This design was run with a modified .lib file in place of the original IHP SG13G2 PDK's. Gate delays, capacitances and power were changed (see the excerpt below), so these are not the results of the original IHP SG13G2. The PDK's .lef, .gds and wire RC files are unchanged.

`src/rtl/bj_game_ctrl.sv`:
```
// bj_game_ctrl: round sequencer for the BlackJack board.
//
// Synchronises and edge-detects the deal/hit/stand keys, samples the free-running 1..10
// card counter when a card is drawn, accumulates player and dealer hand sums, runs the
// dealer draw-to-threshold policy and reports the round outcome.
//
// Optional feature macro: BJ_SOFT_ACE_EN. When defined, an ace may count as 11: each hand
// tracks a has-ace flag and the reported sum is hard+10 whenever that does not exceed 21.
//
// Ports:
//   clock_i        system clock
//   reset_ni       asynchronous active-low reset
//   deal_ni        deal key, active low, asynchronous
//   hit_ni         hit key, active low, asynchronous
//   stand_ni       stand key, active low, asynchronous
//   card_i         card counter value, valid range 1..10
//   player_sum_o   player hand value
//   dealer_sum_o   dealer hand value
//   state_out_o    FSM state code (IDLE=0 .. RESULT=8)
//   player_turn_o  high in PLAYER
//   win_o/lose_o/push_o  round outcome, valid only in RESULT
module bj_game_ctrl #(
  parameter int unsigned DEALER_STAND = 17,
  parameter int unsigned DRAW_GAP     = 13
) (
  input  logic       clock_i,
  input  logic       reset_ni,
  input  logic       deal_ni,
  input  logic       hit_ni,
  input  logic       stand_ni,
  input  logic [3:0] card_i,
  output logic [4:0] player_sum_o,
  output logic [4:0] dealer_sum_o,
  output logic [3:0] state_out_o,
  output logic       player_turn_o,
  output logic       win_o,
  output logic       lose_o,
  output logic       push_o
);

  localparam int unsigned GapW    = (DRAW_GAP > 2) ? $clog2(DRAW_GAP) : 1;
  localparam logic [GapW-1:0] GapLoad = GapW'(DRAW_GAP - 1);
  localparam logic [4:0]      StandTh = 5'(DEALER_STAND);

  typedef enum logic [3:0] {
    StIdle   = 4'd0,
    StDealP1 = 4'd1,
    StDealD1 = 4'd2,
    StDealP2 = 4'd3,
    StPlayer = 4'd4,
    StPDraw  = 4'd5,
    StDealer = 4'd6,
    StDDraw  = 4'd7,
    StResult = 4'd8
  } state_e;

  state_e state_q, state_d;

  // Key synchronisers, bit order {stand, hit, deal}; reset to released (1).
  logic [2:0] key_s1_q, key_s2_q, key_prev_q, key_pulse;
  logic       deal_pulse, hit_pulse, stand_pulse;

  logic [GapW-1:0] gap_q, gap_d;
  logic            gap_zero;

  logic [4:0] p_hard_q, d_hard_q;
  logic [4:0] p_new_hard, d_new_hard;
  logic [4:0] p_sum, d_sum, p_new_sum;
  logic       hand_clr, p_load, d_load;
  logic       card_ok;

  logic win_q, win_d, lose_q, lose_d, push_q, push_d;

  always_ff @(posedge clock_i or negedge reset_ni) begin
    if (!reset_ni) begin
      key_s1_q   <= 3'b111;
      key_s2_q   <= 3'b111;
      key_prev_q <= 3'b111;
    end else begin
      key_s1_q   <= {stand_ni, hit_ni, deal_ni};
      key_s2_q   <= key_s1_q;
      key_prev_q <= key_s2_q;
    end
  end

  // Falling edge of the synchronised level: one pulse per press, none while held.
  assign key_pulse   = key_prev_q & ~key_s2_q;
  assign deal_pulse  = key_pulse[0];
  assign hit_pulse   = key_pulse[1];
  assign stand_pulse = key_pulse[2];

  assign card_ok    = (card_i != 4'd0) && (card_i <= 4'd10);
  assign gap_zero   = (gap_q == '0);
  assign p_new_hard = p_hard_q + {1'b0, card_i};
  assign d_new_hard = d_hard_q + {1'b0, card_i};

`ifdef BJ_SOFT_ACE_EN
  logic p_ace_q, d_ace_q;
  logic card_is_ace;

  assign card_is_ace = (card_i == 4'd1);

  function automatic logic [4:0] soft_sum(input logic [4:0] hard, input logic ace);
    return (ace && (hard <= 5'd11)) ? hard + 5'd10 : hard;
  endfunction

  always_ff @(posedge clock_i or negedge reset_ni) begin
    if (!reset_ni) begin
      p_ace_q <= 1'b0;
      d_ace_q <= 1'b0;
    end else if (hand_clr) begin
      p_ace_q <= 1'b0;
      d_ace_q <= 1'b0;
    end else begin
      if (p_load && card_is_ace) p_ace_q <= 1'b1;
      if (d_load && card_is_ace) d_ace_q <= 1'b1;
    end
  end

  assign p_sum     = soft_sum(p_hard_q, p_ace_q);
  assign d_sum     = soft_sum(d_hard_q, d_ace_q);
  assign p_new_sum = soft_sum(p_new_hard, p_ace_q | card_is_ace);
`else
  assign p_sum     = p_hard_q;
  assign d_sum     = d_hard_q;
  assign p_new_sum = p_new_hard;
`endif

  always_comb begin
    state_d  = state_q;
    gap_d    = gap_zero ? gap_q : gap_q - 1'b1;
    hand_clr = 1'b0;
    p_load   = 1'b0;
    d_load   = 1'b0;
    win_d    = win_q;
    lose_d   = lose_q;
    push_d   = push_q;

    unique case (state_q)
      StIdle, StResult: begin
        if (deal_pulse) begin
          hand_clr = 1'b1;
          gap_d    = '0;
          win_d    = 1'b0;
          lose_d   = 1'b0;
          push_d   = 1'b0;
          state_d  = StDealP1;
        end
      end
      StDealP1: begin
        if (gap_zero && card_ok) begin
          p_load  = 1'b1;
          gap_d   = GapLoad;
          state_d = StDealD1;
        end
      end
      StDealD1: begin
        if (gap_zero && card_ok) begin
          d_load  = 1'b1;
          gap_d   = GapLoad;
          state_d = StDealP2;
        end
      end
      StDealP2: begin
        if (gap_zero && card_ok) begin
          p_load  = 1'b1;
          gap_d   = GapLoad;
          state_d = (p_new_sum == 5'd21) ? StDealer : StPlayer;
        end
      end
      StPlayer: begin
        if (stand_pulse)    state_d = StDealer;
        else if (hit_pulse) state_d = StPDraw;
      end
      StPDraw: begin
        // Player draws are key-paced, so the gap counter is neither checked nor reloaded.
        if (card_ok) begin
          p_load = 1'b1;
          if (p_new_sum > 5'd21) begin
            lose_d  = 1'b1;
            state_d = StResult;
          end else if (p_new_sum == 5'd21) begin
            state_d = StDealer;
          end else begin
            state_d = StPlayer;
          end
        end
      end
      StDealer: begin
        if (d_sum >= StandTh) begin
          state_d = StResult;
          if (p_sum > 5'd21)      lose_d = 1'b1;
          else if (d_sum > 5'd21) win_d  = 1'b1;
          else if (p_sum > d_sum) win_d  = 1'b1;
          else if (p_sum < d_sum) lose_d = 1'b1;
          else                    push_d = 1'b1;
        end else begin
          state_d = StDDraw;
        end
      end
      StDDraw: begin
        if (gap_zero && card_ok) begin
          d_load  = 1'b1;
          gap_d   = GapLoad;
          state_d = StDealer;
        end
      end
      default: begin
        state_d = StIdle;
        win_d   = 1'b0;
        lose_d  = 1'b0;
        push_d  = 1'b0;
      end
    endcase
  end

  always_ff @(posedge clock_i or negedge reset_ni) begin
    if (!reset_ni) begin
      state_q  <= StIdle;
      gap_q    <= '0;
      p_hard_q <= '0;
      d_hard_q <= '0;
      win_q    <= 1'b0;
      lose_q   <= 1'b0;
      push_q   <= 1'b0;
    end else begin
      state_q <= state_d;
      gap_q   <= gap_d;
      win_q   <= win_d;
      lose_q  <= lose_d;
      push_q  <= push_d;
      if (hand_clr) begin
        p_hard_q <= '0;
        d_hard_q <= '0;
      end else begin
        if (p_load) p_hard_q <= p_new_hard;
        if (d_load) d_hard_q <= d_new_hard;
      end
    end
  end

  assign player_sum_o  = p_sum;
  assign dealer_sum_o  = d_sum;
  assign state_out_o   = state_q;
  assign player_turn_o = (state_q == StPlayer);
  assign win_o         = win_q;
  assign lose_o        = lose_q;
  assign push_o        = push_q;

endmodule

```
`config.mk`:
```
export PLATFORM = ihp-sg13g2
export DESIGN_NAME = bj_game_ctrl
export DESIGN_NICKNAME = d
export VERILOG_FILES = /design/src/rtl/bj_game_ctrl.sv
export SDC_FILE = /design/constraint.sdc
export NUM_CORES = 1
export LEC_CHECK = 0
export BUFFER_PORTS_ARGS = -buffer_cell sg13g2_buf_2
export CAP_MARGIN = 20
export CORE_UTILIZATION = 45
export CTS_CLUSTER_DIAMETER = 120
export DETAILED_ROUTE_END_ITERATION = 7
export LIB_FILES = /design/modified/sg13g2_stdcell_typ_1p20V_25C.lib
export PLACE_DENSITY = 0.68
export SLEW_MARGIN = 10
export SYNTH_ARGS = -nofsm -noshare
export SYNTH_HDL_FRONTEND = slang
export SYNTH_SLANG_ARGS = --single-unit
```
`constraint.sdc`:
```
create_clock -name clock_i -period 2.65 [get_ports clock_i]
set_input_delay 0.3975 -clock clock_i [delete_from_list [all_inputs] [get_ports clock_i]]
set_output_delay 0.3975 -clock clock_i [all_outputs]
set_load 0.01 [all_outputs]
```
`ihp-sg13g2_excerpts/config.mk`:
```
# Some lines of ihp-sg13g2/config.mk
# The design's config.mk overrides what is set with ?=.
export DONT_USE_CELLS += \
sg13g2_lgcp_1 \
sg13g2_sighold \
sg13g2_slgcp_1 \
sg13g2_dfrbp_2
export IO_PLACER_V ?= Metal2
export IO_PLACER_H ?= Metal3
export CORE_MARGIN ?= 17.5
export PLACE_DENSITY ?= 0.65
export MIN_ROUTING_LAYER    ?= Metal2
export MAX_ROUTING_LAYER    ?= Metal5
```
`ihp-sg13g2_excerpts/tech.lef`:
```
# Some lines of ihp-sg13g2/lef/sg13g2_tech.lef
LAYER Metal2
  TYPE ROUTING ;
  DIRECTION VERTICAL ;
  PITCH 0.48 ;
  WIDTH 0.20 ;
END Metal2
LAYER Metal3
  TYPE ROUTING ;
  DIRECTION HORIZONTAL ;
  PITCH 0.42 ;
  WIDTH 0.20 ;
END Metal3
LAYER Metal4
  TYPE ROUTING ;
  DIRECTION VERTICAL ;
  PITCH 0.48 ;
  WIDTH 0.20 ;
END Metal4
LAYER Metal5
  TYPE ROUTING ;
  DIRECTION HORIZONTAL ;
  PITCH 0.42 ;
  WIDTH 0.20 ;
END Metal5
# Some lines of ihp-sg13g2/lef/sg13g2_stdcell.lef
SITE CoreSite
  CLASS CORE ;
  SIZE 0.48 BY 3.78 ;
END CoreSite
```
`ihp-sg13g2_excerpts/setRC.tcl`:
```
# Some lines of ihp-sg13g2/setRC.tcl
# Resistance in kohm and capacitance in pF, per um of wire. Final timing uses extracted values instead.
set_layer_rc -layer Metal2 -resistance 2.53519E-03 -capacitance 1.69121E-04
set_layer_rc -layer Metal3 -resistance 1.54329E-03 -capacitance 1.82832E-04
set_layer_rc -layer Metal4 -resistance 6.31424E-04 -capacitance 1.66454E-04
set_layer_rc -layer Metal5 -resistance 6.84051E-04 -capacitance 8.57431E-05
set_wire_rc -signal -resistance 2.07259E-03 -capacitance 1.73072E-04
set_wire_rc -clock -resistance 2.48603E-03 -capacitance 1.44812E-04
```
`ihp-sg13g2_excerpts/modified/cells.lib`:
```
/* Modified .lib (not the original IHP SG13G2 values) */
/* An excerpt, not the whole library; the values are the modified ones that the flow read. Cells:
   for some kinds of gate, the type with the most instances after synthesis of the first run. It
   also covers part of the worst setup path after layout of the first run. Delay tables are given
   for some arcs of that path, cut to the rows and columns near its slews and loads. Of an arc's
   conditions, only those that set its delay on the path are kept. The other tables are samples, cut
   to their first index points. Other cells, attributes and tables are omitted. */
/* /design/modified/sg13g2_stdcell_typ_1p20V_25C.lib (modified) */
library (sg13g2_stdcell_typ_1p20V_25C) {
  delay_model : table_lookup;
  capacitive_load_unit (1,pf);
  leakage_power_unit : "1pW";
  time_unit : "1ns";
  voltage_unit : "1V";
  nom_voltage : 1.2;
  power_lut_template (POWER_7x7ds1) {
    variable_1 : input_transition_time;
    variable_2 : total_output_net_capacitance;
  }
  lu_table_template (TIMING_DELAY_7x7ds1) {
    variable_1 : input_net_transition;
    variable_2 : total_output_net_capacitance;
  }
  power_lut_template (passive_POWER_7x1ds1) {
    variable_1 : input_transition_time;
  }
  cell (sg13g2_a21o_1) {
    area : 12.7008;
    pin (X) {
      direction : "output";
      function : "((A1*A2)+B1)";
      max_capacitance : 0.3;
      timing () {
        related_pin : "A2";
        timing_sense : positive_unate;
        timing_type : combinational;
        when : "!B1";
        cell_fall (TIMING_DELAY_7x7ds1) {
          index_1 ("0.0966, 0.174, 0.3294");
          index_2 ("0.001, 0.0234, 0.039");
          values ( \
            "0.20825, 0.311168, 0.368235", \
            "0.242614, 0.347706, 0.405242", \
            "0.293896, 0.403801, 0.461994" \
          );
        }
      }
    }
    pin (A1) {
      direction : "input";
      capacitance : 0.00214689;
    }
    pin (A2) {
      direction : "input";
      capacitance : 0.0022178;
    }
    pin (B1) {
      direction : "input";
      capacitance : 0.00207899;
    }
  }
  cell (sg13g2_a21oi_1) {
    area : 9.072;
    cell_leakage_power : 105.319;
    pin (Y) {
      direction : "output";
      function : "!((A1*A2)+B1)";
      max_capacitance : 0.3;
      timing () {
        related_pin : "B1";
        timing_sense : negative_unate;
        timing_type : combinational;
        when : "(A1 * !A2)";
        cell_fall (TIMING_DELAY_7x7ds1) {
          index_1 ("0.0186, 0.0966, 0.174");
          index_2 ("0.001, 0.0234");
          values ( \
            "0.0351725, 0.117478", \
            "0.0695966, 0.190426", \
            "0.087915, 0.24493" \
          );
        }
      }
    }
    pin (A1) {
      direction : "input";
      capacitance : 0.002381;
    }
    pin (A2) {
      direction : "input";
      capacitance : 0.0024091;
    }
    pin (B1) {
      direction : "input";
      capacitance : 0.00227385;
    }
  }
  cell (sg13g2_a221oi_1) {
    area : 14.5152;
    pin (Y) {
      direction : "output";
      function : "!((A1*A2)+(B1*B2)+C1)";
      max_capacitance : 0.3;
      timing () {
        related_pin : "B2";
        timing_sense : negative_unate;
        timing_type : combinational;
        when : "(A1 * !A2 * B1 * !C1)";
        cell_rise (TIMING_DELAY_7x7ds1) {
          index_1 ("0.0966, 0.174, 0.3294");
          index_2 ("0.001, 0.0234");
          values ( \
            "0.215302, 0.533392", \
            "0.248833, 0.575659", \
            "0.300293, 0.657263" \
          );
        }
      }
    }
    pin (A1) {
      direction : "input";
      capacitance : 0.00234357;
    }
    pin (A2) {
      direction : "input";
      capacitance : 0.00237195;
    }
    pin (B1) {
      direction : "input";
      capacitance : 0.00231038;
    }
    pin (B2) {
      direction : "input";
      capacitance : 0.00238627;
    }
    pin (C1) {
      direction : "input";
      capacitance : 0.00225616;
    }
  }
  cell (sg13g2_a22oi_1) {
    area : 10.8486;
    pin (Y) {
      direction : "output";
      function : "!((A1*A2)+(B1*B2))";
      max_capacitance : 0.3;
      timing () {
        related_pin : "A2";
        timing_sense : negative_unate;
        timing_type : combinational;
        when : "(A1 * B1)";
        cell_fall (TIMING_DELAY_7x7ds1) {
          index_1 ("0.0966, 0.174, 0.3294");
          index_2 ("0.001, 0.0234");
          values ( \
            "0.124142, 0.285481", \
            "0.156593, 0.337084", \
            "0.202962, 0.422419" \
          );
        }
      }
    }
    pin (A1) {
      direction : "input";
      capacitance : 0.00245185;
    }
    pin (A2) {
      direction : "input";
      capacitance : 0.0024456;
    }
    pin (B1) {
      direction : "input";
      capacitance : 0.00239992;
    }
    pin (B2) {
      direction : "input";
      capacitance : 0.00238216;
    }
  }
  cell (sg13g2_and2_1) {
    area : 9.072;
    cell_leakage_power : 216.048;
    pin (X) {
      direction : "output";
      function : "(A*B)";
      max_capacitance : 0.3;
      timing () {
        related_pin : "A";
        timing_sense : positive_unate;
        timing_type : combinational;
        cell_rise (TIMING_DELAY_7x7ds1) {
          index_1 ("0.0186, 0.0966");
          index_2 ("0.001, 0.0234, 0.039");
          values ( \
            "0.0974573, 0.198571, 0.262814", \
            "0.144776, 0.24732, 0.311452" \
          );
        }
      }
    }
    pin (A) {
      direction : "input";
      capacitance : 0.00231373;
    }
    pin (B) {
      direction : "input";
      capacitance : 0.00230787;
    }
  }
  cell (sg13g2_buf_1) {
    area : 7.2576;
    cell_leakage_power : 109.214;
    pin (X) {
      direction : "output";
      function : "A";
      max_capacitance : 0.3;
      timing () {
        related_pin : "A";
        timing_sense : positive_unate;
        timing_type : combinational;
        cell_rise (TIMING_DELAY_7x7ds1) {
          index_1 ("0.0186, 0.0966, 0.174");
          index_2 ("0.001, 0.0234");
          values ( \
            "0.0834975, 0.193729", \
            "0.139397, 0.250703", \
            "0.174364, 0.286909" \
          );
        }
      }
    }
    pin (A) {
      direction : "input";
      capacitance : 0.00219549;
    }
  }
  cell (sg13g2_dfrbpq_1) {
    area : 48.9888;
    cell_leakage_power : 459.464;
    pin (Q) {
      direction : "output";
      function : "IQ";
      max_capacitance : 0.3;
      timing () {
        related_pin : "CLK";
        timing_sense : non_unate;
        timing_type : rising_edge;
        cell_rise (TIMING_DELAY_7x7ds1) {
          index_1 ("0.0186, 0.0966, 0.174");
          index_2 ("0.001, 0.0234, 0.039");
          values ( \
            "0.223526, 0.316825, 0.378767", \
            "0.277253, 0.371374, 0.433482", \
            "0.313959, 0.407907, 0.47" \
          );
        }
      }
    }
    pin (CLK) {
      direction : "input";
      capacitance : 0.00232653;
      internal_power () {
        rise_power (passive_POWER_7x1ds1) {
          index_1 ("0.0186, 0.0966, 0.174");
          values ( \
            "0.00938978, 0.00906142, 0.00908386" \
          );
        }
      }
    }
    pin (D) {
      direction : "input";
      capacitance : 0.00119248;
    }
    pin (RESET_B) {
      direction : "input";
      capacitance : 0.00427279;
    }
    ff (IQ,IQN) {
      clear : "RESET_B'";
      clocked_on : "CLK";
      next_state : "D";
    }
  }
  cell (sg13g2_inv_1) {
    area : 5.4432;
    cell_leakage_power : 74.9738;
    pin (Y) {
      direction : "output";
      function : "!(A)";
      max_capacitance : 0.3;
      timing () {
        related_pin : "A";
        timing_sense : negative_unate;
        timing_type : combinational;
        cell_rise (TIMING_DELAY_7x7ds1) {
          index_1 ("0.0186, 0.0966");
          index_2 ("0.001, 0.0234");
          values ( \
            "0.0363995, 0.150268", \
            "0.0705051, 0.225461" \
          );
        }
      }
    }
    pin (A) {
      direction : "input";
      capacitance : 0.00295347;
    }
  }
  cell (sg13g2_mux2_1) {
    area : 18.144;
    cell_leakage_power : 253.729;
    pin (X) {
      direction : "output";
      function : "(!S*A0)+(S*A1)";
      max_capacitance : 0.3;
      timing () {
        related_pin : "A0";
        timing_sense : positive_unate;
        timing_type : combinational;
        cell_rise (TIMING_DELAY_7x7ds1) {
          index_1 ("0.0186, 0.0966");
          index_2 ("0.001, 0.0234");
          values ( \
            "0.0972031, 0.184091", \
            "0.140898, 0.228195" \
          );
        }
      }
    }
    pin (A0) {
      direction : "input";
      capacitance : 0.00216883;
    }
    pin (A1) {
      direction : "input";
      capacitance : 0.00225;
    }
    pin (S) {
      direction : "input";
      capacitance : 0.00393924;
    }
  }
  cell (sg13g2_nand2_1) {
    area : 7.2576;
    cell_leakage_power : 85.3079;
    pin (Y) {
      direction : "output";
      function : "!(A*B)";
      max_capacitance : 0.3;
    }
    pin (A) {
      direction : "input";
      capacitance : 0.00216445;
    }
    pin (B) {
      direction : "input";
      capacitance : 0.00223359;
    }
  }
  cell (sg13g2_nand3_1) {
    area : 9.072;
    pin (Y) {
      direction : "output";
      function : "!(A*B*C)";
      max_capacitance : 0.3;
      timing () {
        related_pin : "C";
        timing_sense : negative_unate;
        timing_type : combinational;
        cell_fall (TIMING_DELAY_7x7ds1) {
          index_1 ("0.3294, 0.6408");
          index_2 ("0.001, 0.0234, 0.039");
          values ( \
            "0.129411, 0.3102, 0.415318", \
            "0.161415, 0.388888, 0.50655" \
          );
        }
      }
    }
    pin (A) {
      direction : "input";
      capacitance : 0.00215983;
    }
    pin (B) {
      direction : "input";
      capacitance : 0.00225712;
    }
    pin (C) {
      direction : "input";
      capacitance : 0.00223438;
    }
  }
  cell (sg13g2_nor2_1) {
    area : 7.2576;
    cell_leakage_power : 102.825;
    pin (Y) {
      direction : "output";
      function : "!(A+B)";
      max_capacitance : 0.3;
      timing () {
        related_pin : "A";
        timing_sense : negative_unate;
        timing_type : combinational;
        cell_rise (TIMING_DELAY_7x7ds1) {
          index_1 ("0.0186, 0.0966, 0.174");
          index_2 ("0.001, 0.0234, 0.039");
          values ( \
            "0.0406895, 0.167729, 0.254815", \
            "0.0636423, 0.197919, 0.285297", \
            "0.076114, 0.22426, 0.312753" \
          );
        }
      }
      internal_power () {
        related_pin : "B";
        rise_power (POWER_7x7ds1) {
          index_1 ("0.0186, 0.0966, 0.174");
          index_2 ("0.001, 0.0234, 0.039");
          values ( \
            "0.00206115, 0.00244667, 0.00244898", \
            "0.00198418, 0.00221294, 0.00224572", \
            "0.00212636, 0.00219253, 0.0022101" \
          );
        }
      }
    }
    pin (A) {
      direction : "input";
      capacitance : 0.0026758;
    }
    pin (B) {
      direction : "input";
      capacitance : 0.00256877;
    }
  }
  cell (sg13g2_o21ai_1) {
    area : 9.072;
    cell_leakage_power : 169.698;
    pin (Y) {
      direction : "output";
      function : "!((A1+A2)*B1)";
      max_capacitance : 0.3;
      timing () {
        related_pin : "A2";
        timing_sense : negative_unate;
        timing_type : combinational;
        cell_rise (TIMING_DELAY_7x7ds1) {
          index_1 ("0.0966, 0.174");
          index_2 ("0.001, 0.0234");
          values ( \
            "0.164368, 0.471225", \
            "0.202974, 0.536307" \
          );
        }
      }
    }
    pin (A1) {
      direction : "input";
      capacitance : 0.00246123;
    }
    pin (A2) {
      direction : "input";
      capacitance : 0.00243864;
    }
    pin (B1) {
      direction : "input";
      capacitance : 0.00234303;
    }
  }
  cell (sg13g2_or2_1) {
    area : 9.072;
    cell_leakage_power : 88.4691;
    pin (X) {
      direction : "output";
      function : "(A+B)";
      max_capacitance : 0.3;
      timing () {
        related_pin : "A";
        timing_sense : positive_unate;
        timing_type : combinational;
        cell_rise (TIMING_DELAY_7x7ds1) {
          index_1 ("0.0186, 0.0966");
          index_2 ("0.001, 0.0234");
          values ( \
            "0.0930051, 0.201863", \
            "0.154325, 0.264046" \
          );
        }
      }
    }
    pin (A) {
      direction : "input";
      capacitance : 0.00251812;
    }
    pin (B) {
      direction : "input";
      capacitance : 0.00234306;
    }
  }
  cell (sg13g2_xnor2_1) {
    area : 14.5152;
    cell_leakage_power : 229.825;
    pin (Y) {
      direction : "output";
      function : "!(A^B)";
      max_capacitance : 0.3;
      timing () {
        related_pin : "A";
        timing_sense : non_unate;
        timing_type : combinational;
        cell_rise (TIMING_DELAY_7x7ds1) {
          index_1 ("0.0186, 0.0966");
          index_2 ("0.001, 0.0234, 0.039");
          values ( \
            "0.0864898, 0.2964, 0.439392", \
            "0.130281, 0.347547, 0.491118" \
          );
        }
      }
      internal_power () {
        related_pin : "B";
        rise_power (POWER_7x7ds1) {
          index_1 ("0.0186, 0.0966");
          index_2 ("0.001, 0.0234");
          values ( \
            "0.00509098, 0.00506982", \
            "0.00487518, 0.00497608" \
          );
        }
      }
    }
    pin (A) {
      direction : "input";
      capacitance : 0.00455365;
    }
    pin (B) {
      direction : "input";
      capacitance : 0.00412153;
    }
  }
}
```
Results with the modified .lib:
# Word-level counts from Yosys, hierarchy flattened

Index checks and enable logic that the tools add are counted.

Register bits after elaboration: 30
Input port bits: 9
Output and inout bits: 18
Logic and storage cells: 113

Add/sub/neg operators: 3
Order comparisons: 7
Equality and inequality tests: 26
Mux-type cells: 46
Bitwise gates (word level): 4
Reduce and logical (&&, ||, !) cells: 17

Operators with widths:

| operator           | count |
|---|---|
| $mux 4             | 13 |
| $pmux 4 s8         | 1 |
| $ne 2x2->1 const B | 12 |
| $mux 1             | 22 |
| $mux 5             | 4 |
| $eq 4x3->1 const B | 4 |
| $gt 5x5->1 const B | 3 |
| $reduce_and 7->1   | 2 |
| $ne 3x3->1 const B | 4 |
| $add 5x4->5        | 2 |
| $eq 4x2->1 const B | 2 |
| $logic_not 4->1    | 2 |
| $pmux 4 s2         | 1 |
| $reduce_and 8->1   | 1 |
| $pmux 1 s3         | 2 |
| $reduce_or 2->1    | 3 |
| $reduce_or 6->1    | 1 |
| $eq 5x5->1 const B | 1 |
| $ge 5x5->1 const B | 1 |
| $gt 5x5->1         | 1 |
| $lt 5x5->1         | 1 |
| $reduce_and 5->1   | 1 |
| $reduce_or 5->1    | 1 |
| $eq 4x1->1 const B | 1 |
| 14 further kinds   | 17 |

# Depth between registers and ports, before layout

Gate-level depths: netlist of the first run.

Word-level depth: 7
Gate-level depth with buffers: 8
Gate-level depth less buffers: 7

# Least setup slack after synthesis of the first run

No wires, ideal clock.

Path kind: input -> register
From: input port card_i[1]
To: register state_q[2] (netlist: state_out_o[2])
Library setup time: 0.177 ns
Arrival: 1.852 ns
Data required time: 2.473 ns
Path slack: 0.621 ns
Stages on the path: 8
Buffers on the path: 1
Cell sequence: buf_8 a21o_1 a21oi_2 a221oi_1 or3_1 mux2_1 or2_1 a21o_1

Longest elaborated chain between the ends: 5
Elaborated cells on any way between the ends: 15
Those cells by class: add/sub (1); order compare (2); eq/ne (5); mux (3); reduce/logical (4)

RTL lines:

| item                                                   | RTL line | text |
|---|---|---|
| start: declaration                                     | 31       | `input logic [3:0] card_i,` |
| $add 5x4->5, or another cell as far along              | 94       | `assign p_new_hard = p_hard_q + {1'b0, card_i};` |
| $gt 5x5->1 / $logic_and 1x1->1 (equally long branches) | 179, 92  |  |
| $mux 4 / $logic_and 1x1->1 (equally long branches)     | -        |  |
| $mux 4 / $ne 2x2->1 (equally long branches)            | -        |  |
| $pmux 4 s8 / $reduce_and 7->1 (equally long branches)  | -        |  |
| end signal: assignment                                 | 219      | `state_q <= StIdle;` |
| end signal: assignment                                 | 227      | `state_q <= state_d;` |
| end: declaration                                       | 57       | `state_e state_q, state_d;` |

Several ways; a longest one is shown, not always the timed one. The select of a mux whose other input is x is not followed.
A chain may end at the register's enable or synchronous reset.

# Worst setup path after layout of the first run

From: register p_hard_q[0] (netlist: player_sum_o[0])
To: register lose_q (netlist: lose_o)

Longest elaborated chain between the ends: 4
Elaborated cells on any way between the ends: 13
Those cells by class: add/sub (1); order compare (4); eq/ne (4); mux (3); reduce/logical (1)

RTL lines:

| item                                                                   | RTL line | text |
|---|---|---|
| start: declaration                                                     | 66       | `logic [4:0] p_hard_q, d_hard_q;` |
| start signal: assignment                                               | 236      | `if (p_load) p_hard_q <= p_new_hard;` |
| $add 5x4->5 / $gt 5x5->1 (equally long branches)                       | 94, 192  |  |
| $gt 5x5->1 / $mux 1 (equally long branches)                            | 179, 192 |  |
| $ne 2x2->1 (no source line) / $mux 1 (equally long branches)           | -        |  |
| $reduce_and 8->1 (no source line) / $pmux 1 s4 (equally long branches) | -        |  |
| end signal: assignment                                                 | 230      | `lose_q <= lose_d;` |
| end: declaration                                                       | 72       | `logic win_q, win_d, lose_q, lose_d, push_q, push_d;` |

Several ways; a longest one is shown, not always the timed one. The select of a mux whose other input is x is not followed.

# Use of the excerpt's cells after synthesis of the first run

Instances and area:

| library cell     | count | area (µm²) |
|---|---|---|
| dfrbpq_1         | 30    | 1469.7 |
| nor2_1           | 29    | 210.5 |
| a21oi_1          | 20    | 181.4 |
| nand2_1          | 17    | 123.4 |
| inv_1            | 16    | 87.1 |
| o21ai_1          | 15    | 136.1 |
| xnor2_1          | 13    | 188.7 |
| a21o_1           | 10    | 127.0 |
| nand3_1          | 7     | 63.5 |
| mux2_1           | 6     | 108.9 |
| a221oi_1         | 5     | 72.6 |
| a22oi_1          | 5     | 54.2 |
| buf_1            | 4     | 29.0 |
| and2_1           | 3     | 27.2 |
| or2_1            | 3     | 27.2 |
| other types (14) | 61    | 649.6 |
| total            | 244   | 3556.0 |

# Worst setup path after layout of the first run, arc by arc

Extracted parasitics: loads include the wires, and delays are computed at the effective capacitance, not at the whole load.

Path kind: register -> register
Launch clock arrival: 0.4007 ns

Arcs:

| library cell | pins     | transitions  | input wire delay (ns) | slew at the input (ns) | output load (pF) | arc delay (ns) |
|---|---|---|---|---|---|---|
| dfrbpq_1     | CLK to Q | rise to rise | 0.0000                | 0.0674                 | 0.0330           | 0.3890 |
| a22oi_1      | A2 to Y  | rise to fall | 0.0004                | 0.1989                 | 0.0092           | 0.2324 |
| o21ai_1      | A2 to Y  | fall to rise | 0.0001                | 0.1498                 | 0.0159           | 0.4066 |
| nand3_1      | C to Y   | rise to fall | 0.0001                | 0.3755                 | 0.0123           | 0.2290 |
| a21oi_1      | A2 to Y  | fall to rise | 0.0001                | 0.1641                 | 0.0033           | 0.1786 |
| a21oi_1      | B1 to Y  | rise to fall | 0.0000                | 0.1162                 | 0.0050           | 0.0974 |
| a21o_1       | A2 to X  | fall to fall | 0.0001                | 0.1314                 | 0.0198           | 0.3106 |
| a221oi_1     | B2 to Y  | fall to rise | 0.0005                | 0.1246                 | 0.0025           | 0.2487 |

Arrival: 2.4942 ns
Data required time: 2.8205 ns
Path slack: 0.3262 ns

Results with the modified .lib:
==> results of run 1 <==
stage by stage:
step | cells | util
global placement | 281 | 0.4995
floorplan | 244 | -
detailed placement | 281 | 0.4995
finish | 292 | 0.5189
global route | 292 | 0.5189
CTS | 292 | 0.5189
Yosys cell counts:
cell type	instances
dfrbpq_1	30
buf_1	4
nor3_2	1
buf_8	2
a21oi_2	1
nand3_1	7
nand2b_1	11
nand3b_1	1
mux2_1	6
nand2_2	1
a21o_1	10
inv_1	16
nor2b_1	11
or2_1	3
or4_1	1
xor2_1	5
a22oi_1	5
nor4_1	5
xnor2_1	13
nor3_1	16
buf_2	3
a21oi_1	20
nand4_1	2
nand2_1	17
nor2_1	29
and2_1	3
o21ai_1	15
a221oi_1	5
or3_1	1
path summary, 6_finish.rpt:
path | slack [ns] | to | depth (start not counted)
hold reg to reg | 0.28 | key_s2_q[2] | 0
max in group asynchronous | 1.66 | player_sum_o[3] | 3
setup / recovery | 0.33 | lose_o | 7
setup reg to reg | 0.33 | lose_o | 7
min in group asynchronous | 0.42 | player_sum_o[1] | 1
hold / removal | 0.17 | key_s1_q[1] | 2
flip-flops by register name, indices dropped and copies added (netlist names):
signal        count
win_o             1
player_sum_o      5
gap_q             4
key_prev_q        3
key_s2_q          3
push_o            1
key_s1_q          3
state_out_o       4
lose_o            1
dealer_sum_o      5
worst max-delay path, delay by kind of cell, from the launching register on:
family | cells | cell delay, ns
DFF | 1 | 0.39
and+or+nand+nor | 1 | 0.23
AOI/OAI and AO/OA | 6 | 1.48
where the power goes:
part / internal [µW] / total, µW / switching, µW
clock: 72.7 / 172 / 99.5
combinational: 300 / 738 / 438
sequential: 695 / 801 / 107
layer usage:
metal,vias to the layer above,track usage,routed length [µm]
Metal1,960,-,-
Metal2,775,0.1710,3687
Metal3,38,0.09195,2818
Metal4,2,0.0009225,154
Metal5,-,0,11
kinds of logic after synthesis:
group,count (synthesis)
and+or+nand+nor,109
AOI/OAI and AO/OA,56
DFF,30
buffers and inverters,25
xor gates and xnor gates,18
muxes,6
area by class of cell:
cell class              count  area (µm²)
fillers                   474        3694
multi-input cells         189        1896
flip-flops and latches     30        1470
repair buffers             46       382.8
clock buffers              11       148.8
inverters                  16       87.09
==> flow_summary.yaml, run 1 <==
routing:
  drtIter0Drc: 121
  drt.antenna.violating_nets: 0
  drc: 0
  vias: 1775
  wl_per_cell_um: 22.85
  viasPerCell: 6.079
  drtPass1Iterations: 4
  drt_wl_total_um: 6671
sta:
  hold_violations: 0
  tightestPinTransition_ns: 0.3755
  worst_hold_slack_ns: 0.1723
  setup_violations: 0
  grt_setup_unrepaired: "no"
  skew_ns: 0.01061
  slew_headroom: 0.8502
  slew_viol_final: 0
  timing.setup.tns_ns: 0
  fmax_mhz: 430.3
  period_share: 0.8769
  period_needed_ns: 2.324
  drv_fanout: 0
  fin_ws_ns: 0.3262
critical_path:
  crit_required_ns: 2.82
  crit_path_start_kind: "register"
  path_class: "register to register"
  cp_max_fo: 7
  slowest_stage: "o21ai_1"
  cp_cell_sequence: "a22oi_1, o21ai_1, nand3_1, a21oi_1, a21oi_1, a21o_1, a221oi_1"
  arrival_ns: 2.49
  slowest_delay_ns: 0.41
  crit_top_cell: "a21oi_1"
  r2r_start: "player_sum_o[0]"
  cp-startpoint: "player_sum_o[0]"
  end_kind: "register"
finish:
  mostFrequentLayoutCells: "dfrbpq_1, nor2_1, buf_2"
  area.growth.synth_to_final_pct: 12.04
  final_common_cell: "dfrbpq_1"
  diodes: 0
  fin_nets: 301
  postLayoutCellArea_um2: 3984
  drive_above_1_share: 0.1404
logic_synthesis:
  yosys_warnings: 1
  ys_types: 29
  synthSimpleGateAreaFrac: 0.2643
  netlist_area_um2: 3556
  synth-seq-cells: 30
  synth_nets: 253
  syn_avg_cell_area_um2: 14.57
  synthMuxAreaShare: 0.03061
  synth_area_leaders: "dfrbpq_1, nor2_1, xnor2_1"
  ys_seq_area_frac: 0.4133
  synth_comb_area_leader: "simple AND/OR/NAND/NOR gates"
  syn-instance-count: 244
  synth_top_area_share: 0.4133
  synthXorXnorAreaFrac: 0.07347
  synth_top_cell_by_area: "dfrbpq_1"
  synth_compound_area_frac: 0.1648
clocking:
  cts_setup_buffers: 0
  clk_pin_slew_ns: 0.07
  ctsResizeCount: 0
  h-tree-depth: 3
  clk_latency_ns: 0.40
  cts_root_buf: "buf_4"
  cts_hold_buffers: 0
  numCtsBuffers: 9
  cts_tree: "built"
  cts_sinks: 30
  cts_buffer_depth: 2
global_routing:
  overflow: 0
  grt_pass1_wl_um: 10890
  grt_pass1_vias: 1781
  track_usage: 0.06329
  grt_max_degree: 9
  antenna_found_initial: 0
die:
  taps: 0
  chipWidth_um: 123.9
  start_util: 0.4631
  die_height_um: 123.9
  coreArea_um2: 7679
  dieArea_um2: 15350
  rows: 23
  ios: 27
placement:
  port_buffers: 26
  dp_slack_ns: 0.2578
  dp_hpwl_um: 5188
  place_area_um2: 3836
  routabilityCongestion: 0.4716
power_and_ir_drop:
  power.total_uw: 1712
  pwr_density_cell_nw_per_um2: 429.7
  p_leak_uw: 0.2898
  ir_drop_mv: 3.167
worst_hold_path:
  hp-start: "hit_ni"
  hold_path.class: "input pin to register"
run_status:
  status: "finished clean"
job:
  cap_violations: 0
Power figures use the tool's default switching activity.
==> run 2: changes to the inputs <==
--- a/config.mk
+++ b/config.mk
@@ -7,7 +7,9 @@
 export LEC_CHECK = 0
 export BUFFER_PORTS_ARGS = -buffer_cell sg13g2_buf_2
 export CAP_MARGIN = 20
+export CORE_MARGIN = 20
 export CORE_UTILIZATION = 45
+export CTS_BUF_LIST = sg13g2_buf_4
 export CTS_CLUSTER_DIAMETER = 120
 export DETAILED_ROUTE_END_ITERATION = 7
 export LIB_FILES = /design/modified/sg13g2_stdcell_typ_1p20V_25C.lib
==> constraint.sdc (replaced) <==
create_clock -name clock_i -period 2.56 [get_ports clock_i]
set_input_delay 0.384 -clock clock_i [delete_from_list [all_inputs] [get_ports clock_i]]
set_output_delay 0.384 -clock clock_i [all_outputs]
set_load 0.01 [all_outputs]
Results with the modified .lib:
==> flow_summary.yaml, run 2 (synthesis gave the netlist of run 1 again) <==
run_status:
  status: "finished clean"
critical_path:
  end_kind: "register"
  critPathTopFamily: "simple AND/OR/NAND/NOR gates"
  worst-path-stages: 8
  timing.critical_path.buf_inv: 1
  slowest_stage: "dfrbpq_1"
  crit_path_start_kind: "register"
  cp_max_fo: 8
  arrival_ns: 2.48
  crit_required_ns: 2.80
  slowest_delay_ns: 0.38
  cp_cell_sequence: "buf_1, nor2_1, a221oi_1, nor3_1, or3_1, mux2_1, or2_1, a21o_1"
  path_class: "register to register"
  r2r_cells: 8
placement:
  port_buffers: 26
  dp_hpwl_um: 5275
  routabilityCongestion: 0.4823
clocking:
  numCtsBuffers: 9
  cts_buffer_depth: 2
  cts_sinks: 30
  cts_root_buf: "buf_4"
  h-tree-depth: 3
  clk_pin_slew_ns: 0.06
  ctsResizeCount: 0
  cts_hold_buffers: 0
  cts_setup_buffers: 0
  clk_latency_ns: 0.41
  cts_tree: "built"
die:
  coreArea_um2: 7345
  die_height_um: 128.9
  chipWidth_um: 128.9
  taps: 0
  ios: 27
  rows: 22
  start_util: 0.4842
  dieArea_um2: 16610
finish:
  post-route-util: 0.5403
  fin_nets: 300
  drive_above_1_share: 0.1306
  area.growth.synth_to_final_pct: 11.58
  mostFrequentLayoutCells: "dfrbpq_1, nor2_1, buf_2"
  diodes: 0
  final_common_cell: "dfrbpq_1"
sta:
  fmax_mhz: 447.1
  timing.setup.tns_ns: 0
  grt_setup_unrepaired: "no"
  slew_viol_final: 0
  period_share: 0.8738
  hold_violations: 0
  setup_violations: 0
  skew_ns: 0.01500
  period_needed_ns: 2.237
  slew_headroom: 0.8242
  drv_fanout: 0
  tightestPinTransition_ns: 0.4407
global_routing:
  track_usage: 0.06276
  grt_max_degree: 9
  grt_pass1_vias: 1860
  overflow: 0
  antenna_found_initial: 0
  grt_pass1_wl_um: 11290
routing:
  drc: 0
  drt.antenna.violating_nets: 0
  viasPerCell: 6.220
  wl_per_cell_um: 23.40
  vias: 1810
  drt_wl_total_um: 6809
  drtIter0Drc: 90
  drtPass1Iterations: 4
power_and_ir_drop:
  ir_drop_mv: 3.618
  p_leak_uw: 0.2703
  pwr_density_cell_nw_per_um2: 447.2
worst_hold_path:
  hold_path.class: "input pin to register"
  min_path_cells: 2
job:
  cap_violations: 0
## run 2: cell count changes in the layout (fill, tap and decap cells not counted), sizes merged
cell / change
buf: -3
inv: +2
## run 2: where the power goes
part	total, µW	internal (µW)	switching [µW]
clock network	170	69.2	101
registers	823	719	104
logic	781	311	470
## run 2: per-stage QoR
step	instance area, µm²	setup WS (ns)	cells	hold slack [ns]	total power [µW]
2_1_floorplan	3556	0.5446	244	0.2643	1348
3_3_place_gp	3827	0.2431	280	0.2645	1592
3_5_place_dp	3827	0.2363	280	0.2654	1606
4_1_cts	3968	0.3385	291	0.1374	1784
5_1_grt	3968	0.1439	291	0.1072	1938
6_report	3968	0.3231	291	0.1566	1774
## run 2: layout make-up
type / count / area (µm²)
Inverter: 16 / 87.09
Sequential cell: 30 / 1470
Multi-Input combinational cell: 189 / 1896
Clock buffer: 9 / 130.6
Fill cell: 431 / 3377
Timing Repair Buffer: 45 / 373.8
Clock inverter: 2 / 10.89
## run 2: path summary, 6_finish.rpt
path / startpoint / to / slack [ns]
max: state_out_o[2] / state_out_o[2] / 0.32
min: deal_ni / key_s1_q[0] / 0.16
max reg2reg: state_out_o[2] / state_out_o[2] / 0.32
min reg2reg: key_s1_q[0] / key_s2_q[0] / 0.29
max in group asynchronous: reset_ni / state_out_o[3] / 1.67
min in group asynchronous: reset_ni / key_s1_q[2] / 0.38
## run 2: per-layer routing
metal	track usage	up-vias	wire, µm
Metal1	-	952	-
Metal2	0.1572	807	3446
Metal3	0.09736	49	3036
Metal4	0.004024	2	304
Metal5	0	-	22
==> run 3: changes to the inputs <==
--- a/config.mk
+++ b/config.mk
@@ -8,12 +8,12 @@
 export BUFFER_PORTS_ARGS = -buffer_cell sg13g2_buf_2
 export CAP_MARGIN = 20
 export CORE_MARGIN = 20
-export CORE_UTILIZATION = 45
+export CORE_UTILIZATION = 47
 export CTS_BUF_LIST = sg13g2_buf_4
 export CTS_CLUSTER_DIAMETER = 120
 export DETAILED_ROUTE_END_ITERATION = 7
 export LIB_FILES = /design/modified/sg13g2_stdcell_typ_1p20V_25C.lib
-export PLACE_DENSITY = 0.68
+export PLACE_DENSITY = 0.71
 export SLEW_MARGIN = 10
 export SYNTH_ARGS = -nofsm -noshare
 export SYNTH_HDL_FRONTEND = slang
Results with the modified .lib:
==> flow_summary.yaml, run 3 (synthesis gave the netlist of run 1 again) <==
finish:
  area.growth.synth_to_final_pct: 11.89
  drive_above_1_share: 0.1370
  diodes: 0
  mostFrequentLayoutCells: "dfrbpq_1, nor2_1, buf_2"
  fin_nets: 301
  final_cells: 292
  fill_cells: 414
  final_common_cell: "dfrbpq_1"
power_and_ir_drop:
  ir_drop_mv: 2.415
  pwr_density_cell_nw_per_um2: 443.1
  power.total_uw: 1763
  p_leak_uw: 0.2598
global_routing:
  grt_pass1_wl_um: 10410
  grt.metal4_usage: 0.001780
  grt.busiest_layer: "Metal2"
  overflow: 0
  grtUsagemetal3: 0.08471
  grt_max_degree: 9
  grt_pass1_vias: 1733
  antenna_found_initial: 0
  grt_use_metal2: 0.1543
  track_usage: 0.05788
clocking:
  cts_hold_buffers: 0
  cts_tree: "built"
  clk_pin_slew_ns: 0.07
  numCtsBuffers: 9
  cts_setup_buffers: 0
  cts_root_buf: "buf_4"
  cts_sinks: 30
  cts_buffer_depth: 2
  h-tree-depth: 3
  clk_latency_ns: 0.40
sta:
  period_needed_ns: 2.275
  timing.setup.tns_ns: 0
  fmax_mhz: 439.5
  worst_hold_slack_ns: 0.1549
  grt_setup_unrepaired: "no"
  setup_violations: 0
  tightestPinTransition_ns: 0.4301
  slew_headroom: 0.8285
  drv_fanout: 0
  skew_ns: 0.008466
  slew_viol_final: 0
  period_share: 0.8888
  hold_violations: 0
routing:
  drtIter0Drc: 64
  drt_wl_total_um: 6459
  drtPass1Iterations: 4
  drt.antenna.violating_nets: 0
  viasPerCell: 6.185
  drc: 0
  wl_per_cell_um: 22.12
  vias: 1806
critical_path:
  r2r_start: "player_sum_o[1]"
  r2r_cells: 8
  r2r-end: "lose_o"
  crit_path_start_kind: "register"
  cp_max_fo: 6
  cp-startpoint: "player_sum_o[1]"
  path_class: "register to register"
  end_kind: "register"
  r2r_setup_slack_ns: 0.28
  crit_required_ns: 2.74
  arrival_ns: 2.46
die:
  ios: 27
  dieArea_um2: 16130
  start_util: 0.4949
  rows: 22
  coreArea_um2: 7185
  taps: 0
  chipWidth_um: 127.0
  die_height_um: 127.0
placement:
  routabilityCongestion: 0.4737
  port_buffers: 26
  dp_hpwl_um: 5109
  placedCellCount: 281
job:
  cap_violations: 0
run_status:
  status: "finished clean"
worst_hold_path:
  hold_path.class: "input pin to register"
  hp-start: "hit_ni"
  min_path_cells: 2
  hold_end: "key_s1_q[1]"
==> run 3: per-layer routing <==
| metal | vias up | wire length [µm] |
|---|---|---|
| Metal1 | 953 | - |
| Metal2 | 816 | 3442 |
| Metal3 | 37 | 2800 |
| Metal4 | 0 | 215 |
| Metal5 | - | 0 |
==> run 3: final cells by class <==
| type | count | area [µm²] | area share |
|---|---|---|---|
| clock inverters | 2 | 10.89 | 0.002736 |
| repair buffers | 46 | 384.7 | 0.09667 |
| multi-input cells | 189 | 1896 | 0.4765 |
| flip-flops and latches | 30 | 1470 | 0.3694 |
| inverters | 16 | 87.09 | 0.02189 |
| clock buffers | 9 | 130.6 | 0.03283 |
==> run 3: how the worst max path moves through the flow <==
stage | end | slack (ns) | depth (start not counted)
6_report | lose_o | 0.28 | 8
5_1_grt | lose_o | 0.03 | 8
4_1_cts | lose_o | 0.25 | 8
3_5_place_dp | lose_o | 0.20 | 8
3_3_place_gp | lose_o | 0.22 | 8
2_1_floorplan | state_out_o[2] | 0.54 | 8
==> run 3: per-stage QoR <==
step           cell area [µm²]    util  setup WS (ns)
2_1_floorplan             3556       -         0.5446
3_3_place_gp              3836  0.5338         0.2231
3_5_place_dp              3836  0.5338         0.2005
4_1_cts                   3977  0.5535         0.2491
5_1_grt                   3979  0.5538        0.02639
6_report                  3979  0.5538         0.2848
==> run 3: critical path: stages (launching register included) <==
cell      delay [ns]
dfrbpq_1        0.37
buf_2           0.23
nor2_1          0.08
o21ai_1         0.34
nand2_2         0.19
a21oi_1         0.16
a21oi_1         0.17
a21o_1          0.30
a221oi_1        0.23
==> run 3: repair_timing <==
item,4_1_cts,5_1_grt
endpoints found under the setup margin,0,2
hold endpoints to repair,0,0
gates resized for setup,0,1
==> run 3: report_power, final <==
group	internal [µW]	total, µW	switching [µW]
Clock	69.1	169	99.2
Sequential	719	824	105
Combinational	313	771	458
Total	1100	1760	662
